$ cat config.mk
export PLATFORM = ihp-sg13g2
export DESIGN_NAME = nibble_serial_adder
export DESIGN_NICKNAME = d
export VERILOG_FILES = /design/src/rtl/nibble_serial_adder_pkg.sv /design/src/rtl/nibble_serial_adder_cla4.sv /design/src/rtl/nibble_serial_adder.sv
export SDC_FILE = /design/constraint.sdc
export NUM_CORES = 1
export LEC_CHECK = 0
export BUFFER_PORTS_ARGS = -buffer_cell sg13g2_buf_1
export CORE_ASPECT_RATIO = 1.5
export CORE_UTILIZATION = 32
export CTS_CLUSTER_DIAMETER = 120
export CTS_CLUSTER_SIZE = 4
export DETAILED_ROUTE_END_ITERATION = 12
export GPL_ROUTABILITY_DRIVEN = 0
export GPL_TIMING_DRIVEN = 0
export PLACE_DENSITY_LB_ADDON = 0.3
export SYNTH_ARGS = -nofsm -noshare
export SYNTH_HDL_FRONTEND = slang
export SYNTH_SLANG_ARGS = --single-unit
$ cat constraint.sdc
create_clock -name clk -period 1.26 [get_ports clk]
set_clock_uncertainty 0.2 [all_clocks]
set_input_delay 0.126 -clock clk [delete_from_list [all_inputs] [get_ports clk]]
set_output_delay 0.126 -clock clk [all_outputs]
set_load 0.01 [all_outputs]
$ cat src/rtl/nibble_serial_adder_pkg.sv
// Shared constants for the nibble-serial adder: FSM state encoding, nibble width
// and the operand-width legality check.
package nibble_serial_adder_pkg;

    localparam int NIB_W = 4;

    typedef enum logic [1:0] {
        ST_IDLE = 2'd0,
        ST_RUN  = 2'd1,
        ST_DONE = 2'd2
    } nsa_state_t;

    function automatic bit width_ok(input int w);
        return (w >= NIB_W) && ((w % NIB_W) == 0);
    endfunction

    function automatic int cnt_width(input int n);
        return (n > 1) ? $clog2(n) : 1;
    endfunction

endpackage

$ cat src/rtl/nibble_serial_adder_cla4.sv
// 4-bit carry-lookahead slice: nibble sum, carry-out and block propagate/generate.
module nibble_serial_adder_cla4
    import nibble_serial_adder_pkg::*;
(
    input  logic [NIB_W-1:0] a,
    input  logic [NIB_W-1:0] b,
    input  logic             cin,
    output logic [NIB_W-1:0] s,
    output logic             cout,
    output logic             pb,
    output logic             gb
);

    logic [NIB_W-1:0] p;
    logic [NIB_W-1:0] g;
    logic [NIB_W:0]   c;

    assign p = a ^ b;
    assign g = a & b;

    assign c[0] = cin;
    assign c[1] = g[0] | (p[0] & cin);
    assign c[2] = g[1] | (p[1] & g[0]) | (p[1] & p[0] & cin);
    assign c[3] = g[2] | (p[2] & g[1]) | (p[2] & p[1] & g[0])
                | (p[2] & p[1] & p[0] & cin);

    assign gb = g[3] | (p[3] & g[2]) | (p[3] & p[2] & g[1])
              | (p[3] & p[2] & p[1] & g[0]);
    assign pb = &p;

    assign c[4] = gb | (pb & cin);

    assign s    = p ^ c[NIB_W-1:0];
    assign cout = c[NIB_W];

endmodule

$ cat src/rtl/nibble_serial_adder.sv
// WIDTH-bit adder that streams operands through one 4-bit CLA slice, low nibble first.
// Define NSA_GROUP_PG_EN to add the accumulated group propagate/generate outputs.
module nibble_serial_adder
    import nibble_serial_adder_pkg::*;
#(
    parameter int WIDTH = 16
) (
    input  logic             clk,
    input  logic             rst_n,
    input  logic             in_valid,
    output logic             in_ready,
    input  logic [WIDTH-1:0] a,
    input  logic [WIDTH-1:0] b,
    input  logic             cin,
    output logic             out_valid,
    input  logic             out_ready,
    output logic [WIDTH-1:0] sum,
    output logic             cout
`ifdef NSA_GROUP_PG_EN
    ,
    output logic             grp_p,
    output logic             grp_g
`endif
);

    localparam int N     = WIDTH / NIB_W;
    localparam int CNT_W = cnt_width(N);
    localparam logic [CNT_W-1:0] CNT_LAST = CNT_W'(N - 1);

    generate
        if (!width_ok(WIDTH)) begin : g_width_chk
            $error("nibble_serial_adder: WIDTH must be a multiple of 4 and at least 4");
        end
    endgenerate

    nsa_state_t       state;
    logic [CNT_W-1:0] cnt;
    logic [WIDTH-1:0] a_sh;
    logic [WIDTH-1:0] b_sh;
    logic [WIDTH-1:0] sum_sh;
    logic             carry_q;

    logic [NIB_W-1:0] slice_s;
    logic             slice_co;
    logic [WIDTH+NIB_W-1:0] sum_ext;

    // Slice result enters from the top so nibble k ends at sum[4k+3:4k] after N shifts.
    assign sum_ext = {slice_s, sum_sh};

`ifdef NSA_GROUP_PG_EN
    logic slice_pb;
    logic slice_gb;
    logic grp_p_q;
    logic grp_g_q;

    nibble_serial_adder_cla4 u_cla4 (
        .a    (a_sh[NIB_W-1:0]),
        .b    (b_sh[NIB_W-1:0]),
        .cin  (carry_q),
        .s    (slice_s),
        .cout (slice_co),
        .pb   (slice_pb),
        .gb   (slice_gb)
    );

    assign grp_p = grp_p_q;
    assign grp_g = grp_g_q;
`else
    nibble_serial_adder_cla4 u_cla4 (
        .a    (a_sh[NIB_W-1:0]),
        .b    (b_sh[NIB_W-1:0]),
        .cin  (carry_q),
        .s    (slice_s),
        .cout (slice_co),
        .pb   (),
        .gb   ()
    );
`endif

    assign sum  = sum_sh;
    assign cout = carry_q;

    always_ff @(posedge clk) begin
        if (!rst_n) begin
            state     <= ST_IDLE;
            in_ready  <= 1'b1;
            out_valid <= 1'b0;
            cnt       <= '0;
            a_sh      <= '0;
            b_sh      <= '0;
            sum_sh    <= '0;
            carry_q   <= 1'b0;
`ifdef NSA_GROUP_PG_EN
            grp_p_q   <= 1'b0;
            grp_g_q   <= 1'b0;
`endif
        end else begin
            case (state)
                ST_IDLE: begin
                    if (in_valid) begin
                        a_sh     <= a;
                        b_sh     <= b;
                        carry_q  <= cin;
                        cnt      <= '0;
                        in_ready <= 1'b0;
                        state    <= ST_RUN;
`ifdef NSA_GROUP_PG_EN
                        grp_p_q  <= 1'b1;
                        grp_g_q  <= 1'b0;
`endif
                    end
                end
                ST_RUN: begin
                    a_sh    <= a_sh >> NIB_W;
                    b_sh    <= b_sh >> NIB_W;
                    sum_sh  <= sum_ext[WIDTH+NIB_W-1:NIB_W];
                    carry_q <= slice_co;
`ifdef NSA_GROUP_PG_EN
                    grp_p_q <= grp_p_q & slice_pb;
                    grp_g_q <= slice_gb | (slice_pb & grp_g_q);
`endif
                    if (cnt == CNT_LAST) begin
                        out_valid <= 1'b1;
                        state     <= ST_DONE;
                    end else begin
                        cnt <= cnt + 1'b1;
                    end
                end
                ST_DONE: begin
                    if (out_ready) begin
                        out_valid <= 1'b0;
                        in_ready  <= 1'b1;
                        state     <= ST_IDLE;
                    end
                end
                default: begin
                    out_valid <= 1'b0;
                    in_ready  <= 1'b1;
                    state     <= ST_IDLE;
                end
            endcase
        end
    end

endmodule

==> flow_metrics.env, run 1 <==
export IMPL_nWellTaps=0
export IMPL_peakVddDrop_mv=6.57
export IMPL_via_per_inst=5.12
export IMPL_syn_avg_cell_area_um2=18.2
export IMPL_hold_ws_ps=34.4
export IMPL_clock_tree_root_cell="buf_8"
export IMPL_htreeDepth=3
export IMPL_wl_per_cell_um=23.2
export IMPL_post_route_min_period_ps=1240
export IMPL_top_usage_layer="Metal2"
export IMPL_relSlewSlack_pct=88.8
export IMPL_drv_fanout=0
export IMPL_core_rowCount=41
export IMPL_cp_data_arrival_time_ps=1090
export IMPL_initial_core_util_pct=33.2
export IMPL_port_buffers=55
export IMPL_drv_cap=0
export IMPL_clkSinkCount=55
export IMPL_grt_pass1_wl_um=16700
export IMPL_wl_metal4_um=66
export IMPL_setup_viol=0
export IMPL_synth_seq_area_share_pct=49.3
export IMPL_hold_class="in -> reg"
export IMPL_min_to="b_sh[5]"
export IMPL_die_h_um=195
export IMPL_dpl_hpwl_um=8240
export IMPL_reg2reg_depth=8
export IMPL_p_per_area_nw_per_um2=564
export IMPL_die_w_um=142
export IMPL_tightest_slew_ps=280
export IMPL_cts_buffer_depth=2
export IMPL_rrSetupSlack_ps=20
export IMPL_dr_wl_metal3_um=4680
export IMPL_mostFrequentLayoutCells="buf_1 (84), tiehi (55), dfrbpq_1 (53)"
export IMPL_end_kind="flip-flop"
export IMPL_clk_latency_ps=180
export IMPL_power_total_mw=4.18
export IMPL_p_leak_nw=611
export IMPL_hp_start="b[5]"
export IMPL_rr_startpoint="state[0]"
export IMPL_track_usage_pct=5.45
export IMPL_required_ps=1110
export IMPL_min_period_over_period_pct=98.6
export IMPL_clock_fmax_mhz=805
export IMPL_crit_type="reg -> reg"
export IMPL_placed_cell_area_um2=6390
export IMPL_layout_setup_ws_ps=17.2
export IMPL_use_metal3_pct=8.54
export IMPL_cts_tree="done"
export IMPL_setup_tns_ps=0
export IMPL_syn2layout_area_growth_pct=35.7
export IMPL_place_inst=429
export IMPL_status="completed"
export IMPL_ios=56
export IMPL_cts_buffers=9
export IMPL_use_metal4_pct=0
export IMPL_core_area_um2=16400
export IMPL_grt_max_degree=9
export IMPL_antenna_found_initial=0
export IMPL_drive_gt1_share_pct=21.2
export IMPL_clk_pin_slew_ps=30
export IMPL_hold_path_depth=4
export IMPL_instances_no_fill=467
export IMPL_cp_start_kind="flip-flop"
export IMPL_hold_viol=0
export IMPL_netlist_area_um2=5460
export IMPL_drtPass1Iterations=4
export IMPL_syn_inst=301
export IMPL_grt_overflow_total=0
export IMPL_yosysUniqueCellTypes=30
export IMPL_fin_area_um2=7420
export IMPL_yosys_warnings=1
export IMPL_metal2_usage_pct=13.7
export IMPL_rsz0062_at_grt="true"
export IMPL_grt_pass1_vias=2494
export IMPL_drtIter0Drc=50
export IMPL_postRouteAntennaNets=0
export IMPL_path_max_fanout=8
export IMPL_via_count=2389
export IMPL_post_place_ws_ps=-939
export IMPL_utilization_pct=45.1
export IMPL_dieArea_um2=27600
export IMPL_final_net_count=505
export IMPL_rr_endpoint="a_sh[1]"
export IMPL_final_max_slew_viol_count=0
export IMPL_diodes=0
export IMPL_drc=0
export IMPL_final_common_cell="buf_1"
export IMPL_drt_metal2_wl_um=6100
export IMPL_synth_seq_cells=55
export IMPL_routed_wl_um=10900
-- critical path, cell delays in order, from the launching register on --
cell and delay [ps]:
dfrbpq_2 200, nor2b_2 130, buf_8 90, buf_16 70, buf_16 70, buf_16 70
mux2_1 160, nor2_2 70, nor3_2 50
-- cell families after synthesis --
logic type	synth area share (%)
AOI/OAI and AO/OA	7.76
xor gates and xnor gates	1.59
buffers and inverters	7.11
DFF	49.3
muxes	7.97
other	0.133
and+or+nand+nor	26.1
-- sequential cells by signal, summed over array words and instances (netlist names) --
name	cells
a_sh	16
b_sh	16
cnt	2
cout	1
in_ready	1
out_valid	1
state	2
sum	16
-- synthesized netlist by cell type --
library cell	count	area [um^2]
nor3_2	24	392
xor2_1	1	14.5
tiehi	1	7.26
o21ai_1	10	90.7
nor2b_1	27	245
nand3_1	4	36.3
a21o_1	1	12.7
inv_1	6	32.7
nand2_1	34	247
or2_1	1	9.07
and3_1	1	12.7
buf_1	6	43.5
buf_4	1	14.5
buf_8	8	189
nor3_1	6	54.4
nand2b_1	3	27.2
or3_1	1	12.7
a21oi_2	1	14.5
nor2b_2	1	12.7
buf_2	2	18.1
buf_16	2	90.7
mux2_1	24	435
and2_1	1	9.07
dfrbpq_1	55	2690
a21oi_1	23	209
nor2_2	10	109
nand3b_1	4	50.8
xnor2_1	5	72.6
a22oi_1	9	97.6
nor2_1	29	210
-- routing by layer --
layer,vias to the layer above,part of all wire [%]
Metal1,1338,-
Metal2,1037,56
Metal3,14,43
Metal4,0,0.61
Metal5,-,0
-- where the power goes --
group	switching, mW	internal, mW
Combinational	0.290	0.393
Sequential	0.0542	2.49
Clock	0.426	0.529
Total	0.770	3.41
-- area by class of cell --
cell class,instances,area [um^2]
fillers,998,9020
flip-flops and latches,55,2700
multi-input cells,220,2470
repair buffers,104,1230
tie cells,55,399
plain buffers,17,368
clock buffers,9,212
inverters,6,34.5
clock inverters,1,5.44
-- timing repair --
| item | in CTS | in global routing |
|---|---|---|
| hold endpoints to repair | 13 | 0 |
| pin swaps | 13 | 18 |
| hold buffers | 11 | 0 |
| gates resized for setup | 68 | 9 |
| setup buffers | 11 | 9 |
| setup endpoints to repair | 53 | 42 |
-- how the worst max path moves through the flow --
stage          startpoint  endpoint
2_1_floorplan    state[0]   a_sh[0]
4_1_cts          state[0]  b_sh[11]
3_3_place_gp     state[1]   a_sh[2]
6_report         state[0]   a_sh[1]
5_1_grt          state[0]   b_sh[2]
3_5_place_dp     state[0]   sum[13]
Note: power is estimated with default switching activity, not from simulation.
==> inputs of run 2 (changes only) <==
CORE_ASPECT_RATIO = 1.4   (was 1.5)
CORE_UTILIZATION = 57   (was 32)
==> run 2 against run 1 <==
Wire length grew 12%. Design area grew 2.9%. Via count grew 13%. Setup slack gained 6.4 ps. Clock-buffer cell count is the same. Die area shrank 36%. Combinational power grew 7.8%. Sequential share of layout area shrank 1.0 points. Power shrank 6.3%. Clock power shrank 32%. Largest power group unchanged.
==> flow_metrics.env, run 2 (same netlist as run 1, synthesis figures left out) <==
export IMPL_peakVddDrop_mv=3.58
export IMPL_grt_overflow_total=0
export IMPL_clock_tree_root_cell="buf_4"
export IMPL_grt_pass1_wl_um=18300
export IMPL_drtPass1Iterations=4
export IMPL_cp_start_kind="flip-flop"
export IMPL_required_ps=1170
export IMPL_instances_no_fill=484
export IMPL_tightest_slew_ps=296
export IMPL_drive_gt1_share_pct=20.7
export IMPL_core_area_um2=9310
export IMPL_drv_fanout=0
export IMPL_status="completed"
export IMPL_relSlewSlack_pct=88.2
export IMPL_final_net_count=522
export IMPL_routed_wl_um=12200
export IMPL_initial_core_util_pct=58.7
export IMPL_syn2layout_area_growth_pct=39.7
export IMPL_place_inst=429
export IMPL_dpl_hpwl_um=8050
export IMPL_hold_class="in -> reg"
export IMPL_antenna_found_initial=0
export IMPL_clk_latency_ps=240
export IMPL_n_fill_cell=308
export IMPL_cp_data_arrival_time_ps=1150
export IMPL_nWellTaps=0
export IMPL_die_h_um=151
export IMPL_dieArea_um2=17800
export IMPL_htreeDepth=3
export IMPL_final_common_cell="buf_1"
export IMPL_path_common_cell="buf_16"
export IMPL_end_kind="flip-flop"
export IMPL_path_cells="o21ai_1 > buf_4 > buf_16 > buf_16 > buf_16 > nand2b_1 > o21ai_1 > nor2_1"
export IMPL_utilization_pct=82.0
export IMPL_grt_max_degree=9
export IMPL_power_internal_mw=3.17
export IMPL_die_w_um=118
export IMPL_p_per_area_nw_per_um2=514
export IMPL_core_rowCount=30
export IMPL_power_frac_comb_pct=18.8
export IMPL_setup_tns_ps=0
export IMPL_clock_fmax_mhz=809
export IMPL_drv_cap=0
export IMPL_mostFrequentLayoutCells="buf_1 (77), tiehi (55), dfrbpq_1 (52)"
export IMPL_p_clk_share_pct=16.5
export IMPL_path_max_fanout=8
export IMPL_grt_pass1_vias=2652
export IMPL_seqPwrFrac_pct=64.7
export IMPL_cts_buffers=9
export IMPL_ios=56
export IMPL_post_route_min_period_ps=1240
export IMPL_cp_slowest_stage_delay_ps=210
export IMPL_clk_pin_slew_ps=50
export IMPL_drc=0
export IMPL_switching_power_mw=0.751
export IMPL_clkSinkCount=55
export IMPL_p_leak_nw=180
export IMPL_rsz0062_at_grt="true"
export IMPL_wl_per_cell_um=25.1
export IMPL_min_period_over_period_pct=98.1
export IMPL_track_usage_pct=9.51
export IMPL_cts_buffer_depth=2
export IMPL_switching_share_pct=19.2
export IMPL_via_per_inst=5.57
export IMPL_port_buffers=55
export IMPL_cts_tree="done"
export IMPL_final_max_slew_viol_count=0
export IMPL_placed_cell_area_um2=6390
export IMPL_fin_area_um2=7630
export IMPL_diodes=0
export IMPL_layout_setup_ws_ps=23.7
export IMPL_via_count=2697
export IMPL_hold_viol=0
export IMPL_postRouteAntennaNets=0
export IMPL_cp_slowest_cell="dfrbpq_2"
export IMPL_drtIter0Drc=204
export IMPL_crit_type="reg -> reg"
export IMPL_setup_viol=0
export IMPL_post_place_ws_ps=-856
run 2: cell types whose count changed in the layout (fill, tap and decap cells not counted), sizes merged:
cell / delta
buf: -4
dlygate4sd3: +21
run 2: repair_timing:
action	CTS	global route
endpoints found under the setup margin	52	43
setup buffers	11	9
endpoints found under the hold margin	36	0
gates cloned	0	0
hold buffers	32	0
pin swaps	5	5
resized for setup	65	8
run 2: critical path: cells and delay by family, from the launching register on:
kind	cells	cell delay, ps
flops	1	210
buf+inv	4	370
simple gates	2	110
compound gates	2	210
run 2: path summary, 6_finish.rpt:
path             from      end  slack [ps]  cells after the start
max reg2reg  state[0]  b_sh[2]          20                      8
max          state[0]  b_sh[2]          20                      8
min              b[0]  b_sh[0]          30                      4
min reg2reg    sum[0]   sum[0]         100                      2
run 2: per-layer routing:
| layer | global-route usage [%] | wire length [um] |
|---|---|---|
| Metal4 | 0.359 | 942 |
| Metal2 | 28.7 | 7020 |
| Metal3 | 11.6 | 4210 |
| Metal5 | 0 | 0 |
run 2: area by class of cell:
type	count	area (um^2)	area share, %
tie	55	399	5.23
clock inverter	1	5.44	0.0713
buffer	17	390	5.11
inverter	6	34.5	0.452
timing repair buffer	121	1520	19.9
clock buffer	9	131	1.71
multi-input combinational	220	2460	32.2
sequential	55	2700	35.4
run 2: stage by stage:
stage | hold WS, ps | power (mW)
after floorplan | -8.64 | 2.94
after global placement | 85.4 | 3.04
after detailed placement | 87.1 | 3.08
after CTS | 0.724 | 3.88
after global routing | 18.7 | 4.07
final | 33.3 | 3.92
run 2: power groups by stage:
stage / clock, mW / sequential (mW) / combinational, mW
2_1_floorplan: 0 / 2.55 / 0.387
3_3_place_gp: 0 / 2.56 / 0.480
3_5_place_dp: 0 / 2.56 / 0.517
4_1_cts: 0.654 / 2.53 / 0.695
5_1_grt: 0.736 / 2.54 / 0.788
6_report: 0.647 / 2.54 / 0.736
==> inputs of run 3 (changes only) <==
CTS_CLUSTER_SIZE = 6   (was 4)
SETUP_SLACK_MARGIN = 0.05   (was unset)
clock period = 1.4 ns   (was 1.26 ns; I/O delays follow)
==> run 3 against run 2 <==
Final cell count fell by 0.41%. Via count rose by 1.1%. Critical path depth rose by 2. Register-to-register slack improved by 20 ps. Combinational power fell by 5.4%. Wire length rose by 1.7%. Clock power fell by 9.4%. Clock-buffer cell count did not move. Hold slack got worse by 22 ps. Non-clock buffer count fell by 2.
==> flow_metrics.env, run 3 (same netlist as run 1, synthesis figures left out) <==
export IMPL_hold_class="in -> reg"
export IMPL_initial_core_util_pct=58.7
export IMPL_cts_tree="done"
export IMPL_setup_viol=0
export IMPL_relSlewSlack_pct=87.9
export IMPL_p_per_area_nw_per_um2=459
export IMPL_htreeDepth=3
export IMPL_via_count=2726
export IMPL_switching_power_mw=0.693
export IMPL_routed_wl_um=12400
export IMPL_diodes=0
export IMPL_core_area_um2=9310
export IMPL_hold_viol=0
export IMPL_core_rowCount=30
export IMPL_rr_startpoint="state[0]"
export IMPL_drv_cap=0
export IMPL_grt_pass1_wl_um=17300
export IMPL_post_route_min_period_ps=1350
export IMPL_nWellTaps=0
export IMPL_cp_start_kind="flip-flop"
export IMPL_grt_pass1_vias=2591
export IMPL_ios=56
export IMPL_required_ps=1320
export IMPL_path_max_fanout=8
export IMPL_crit_type="reg -> reg"
export IMPL_p_leak_nw=177
export IMPL_drtPass1Iterations=4
export IMPL_track_usage_pct=8.99
export IMPL_syn2layout_area_growth_pct=42.3
export IMPL_die_w_um=118
export IMPL_drt_metal2_wl_um=7270
export IMPL_power_internal_mw=2.87
export IMPL_grt_overflow_total=0
export IMPL_drive_gt1_share_pct=23.7
export IMPL_rsz0062_at_grt="true"
export IMPL_end_kind="flip-flop"
export IMPL_drtIter0Drc=217
export IMPL_dpl_hpwl_um=8050
export IMPL_dieArea_um2=17800
export IMPL_path_cells="buf_8 > buf_16 > nor2b_2 > buf_8 > buf_16 > buf_16 > buf_16 > mux2_1 > nor2_2 > nor3_2"
export IMPL_cp_slowest_stage_delay_ps=200
export IMPL_postRouteAntennaNets=0
export IMPL_tightest_slew_ps=303
export IMPL_clock_tree_root_cell="buf_4"
export IMPL_clkSinkCount=55
export IMPL_p_clk_share_pct=16.4
export IMPL_setup_tns_ps=0
export IMPL_grt_max_degree=9
export IMPL_power_total_mw=3.57
export IMPL_clk_latency_ps=240
export IMPL_clk_pin_slew_ps=60
export IMPL_reg2reg_depth=10
export IMPL_rrSetupSlack_ps=50
export IMPL_switching_share_pct=19.4
export IMPL_top_layer="Metal4"
export IMPL_wl_per_cell_um=25.7
export IMPL_via_per_inst=5.66
export IMPL_min_to="a_sh[9]"
export IMPL_drv_fanout=0
export IMPL_mostFrequentLayoutCells="buf_1 (74), tiehi (55), dfrbpq_1 (54)"
export IMPL_dr_wl_metal3_um=4250
export IMPL_port_buffers=55
export IMPL_final_max_slew_viol_count=0
export IMPL_rr_endpoint="b_sh[11]"
export IMPL_hold_ws_ps=11.7
export IMPL_drc=0
export IMPL_antenna_found_initial=0
export IMPL_path_common_cell="buf_16"
export IMPL_final_net_count=520
export IMPL_status="completed"
export IMPL_cts_buffer_depth=2
export IMPL_wl_metal4_um=851
export IMPL_final_common_cell="buf_1"
export IMPL_cp_slowest_cell="dfrbpq_1"
export IMPL_utilization_pct=83.5
export IMPL_power_frac_comb_pct=19.5
export IMPL_die_h_um=151
export IMPL_clock_fmax_mhz=740
export IMPL_min_period_over_period_pct=96.6
export IMPL_cts_buffers=9
export IMPL_hp_start="a[9]"
export IMPL_hold_path_depth=4
export IMPL_seqPwrFrac_pct=64.1
export IMPL_peakVddDrop_mv=5.67
export IMPL_cp_data_arrival_time_ps=1270
[run 3: cell count changes in the layout (fill, tap and decap cells not counted), moves of 3 or more]
cell,previous run,this run
a21oi_1,22,14
a21oi_2,2,10
nand2_1,30,25
nand2_2,4,9
buf_1,77,74
buf_16,12,15
[run 3: cell type report]
cell class	instances	area [um^2]
Fill cell	293	1530
Timing Repair Buffer	118	1570
Inverter	6	32.7
Clock inverter	1	5.44
Buffer	18	414
Multi-Input combinational cell	220	2530
Tie cell	55	399
Clock buffer	9	131
Sequential cell	55	2700
[run 3: how the worst max path moves through the flow]
stage,slack [ps],end,start
CTS,50,sum[5],state[0]
global placement,210,sum[10],state[1]
detailed placement,-720,sum[8],state[0]
global route,-10,b_sh[2],state[0]
floorplan,270,a_sh[0],state[0]
finish,50,b_sh[11],state[0]
[run 3: repair_timing]
item	in CTS	in global routing
endpoints found under the hold margin	33	3
pin swaps	4	13
hold buffers	29	3
resized for setup	54	34
setup endpoints to repair	51	41
setup buffers	6	9
[run 3: power groups by stage]
stage / clock network [mW] / registers, mW / logic (mW)
2_1_floorplan: 0 / 2.30 / 0.349
6_report: 0.586 / 2.29 / 0.696
4_1_cts: 0.589 / 2.28 / 0.603
5_1_grt: 0.658 / 2.29 / 0.743
3_5_place_dp: 0 / 2.31 / 0.466
3_3_place_gp: 0 / 2.30 / 0.432
[run 3: through the flow]
step / instance area [um^2] / setup slack (ps) / std cells
2_1_floorplan: 5860 / 270 / 355
3_3_place_gp: 6260 / 208 / 410
3_5_place_dp: 6390 / -716 / 429
4_1_cts: 7380 / 51.1 / 473
5_1_grt: 7780 / -9.53 / 482
6_report: 7780 / 48.0 / 482
[run 3: critical path, delay by kind of cell, from the launching register on]
family	cells	cell delay, ps
and+or+nand+nor	3	230
buffers and inverters	6	440
muxes	1	180
DFF	1	200
[run 3: per-layer routing]
layer,global-route usage (%),vias to the layer above
Metal3,11.1,98
Metal4,0.111,0
Metal1,-,1371
Metal2,27.1,1257
Metal5,0,-
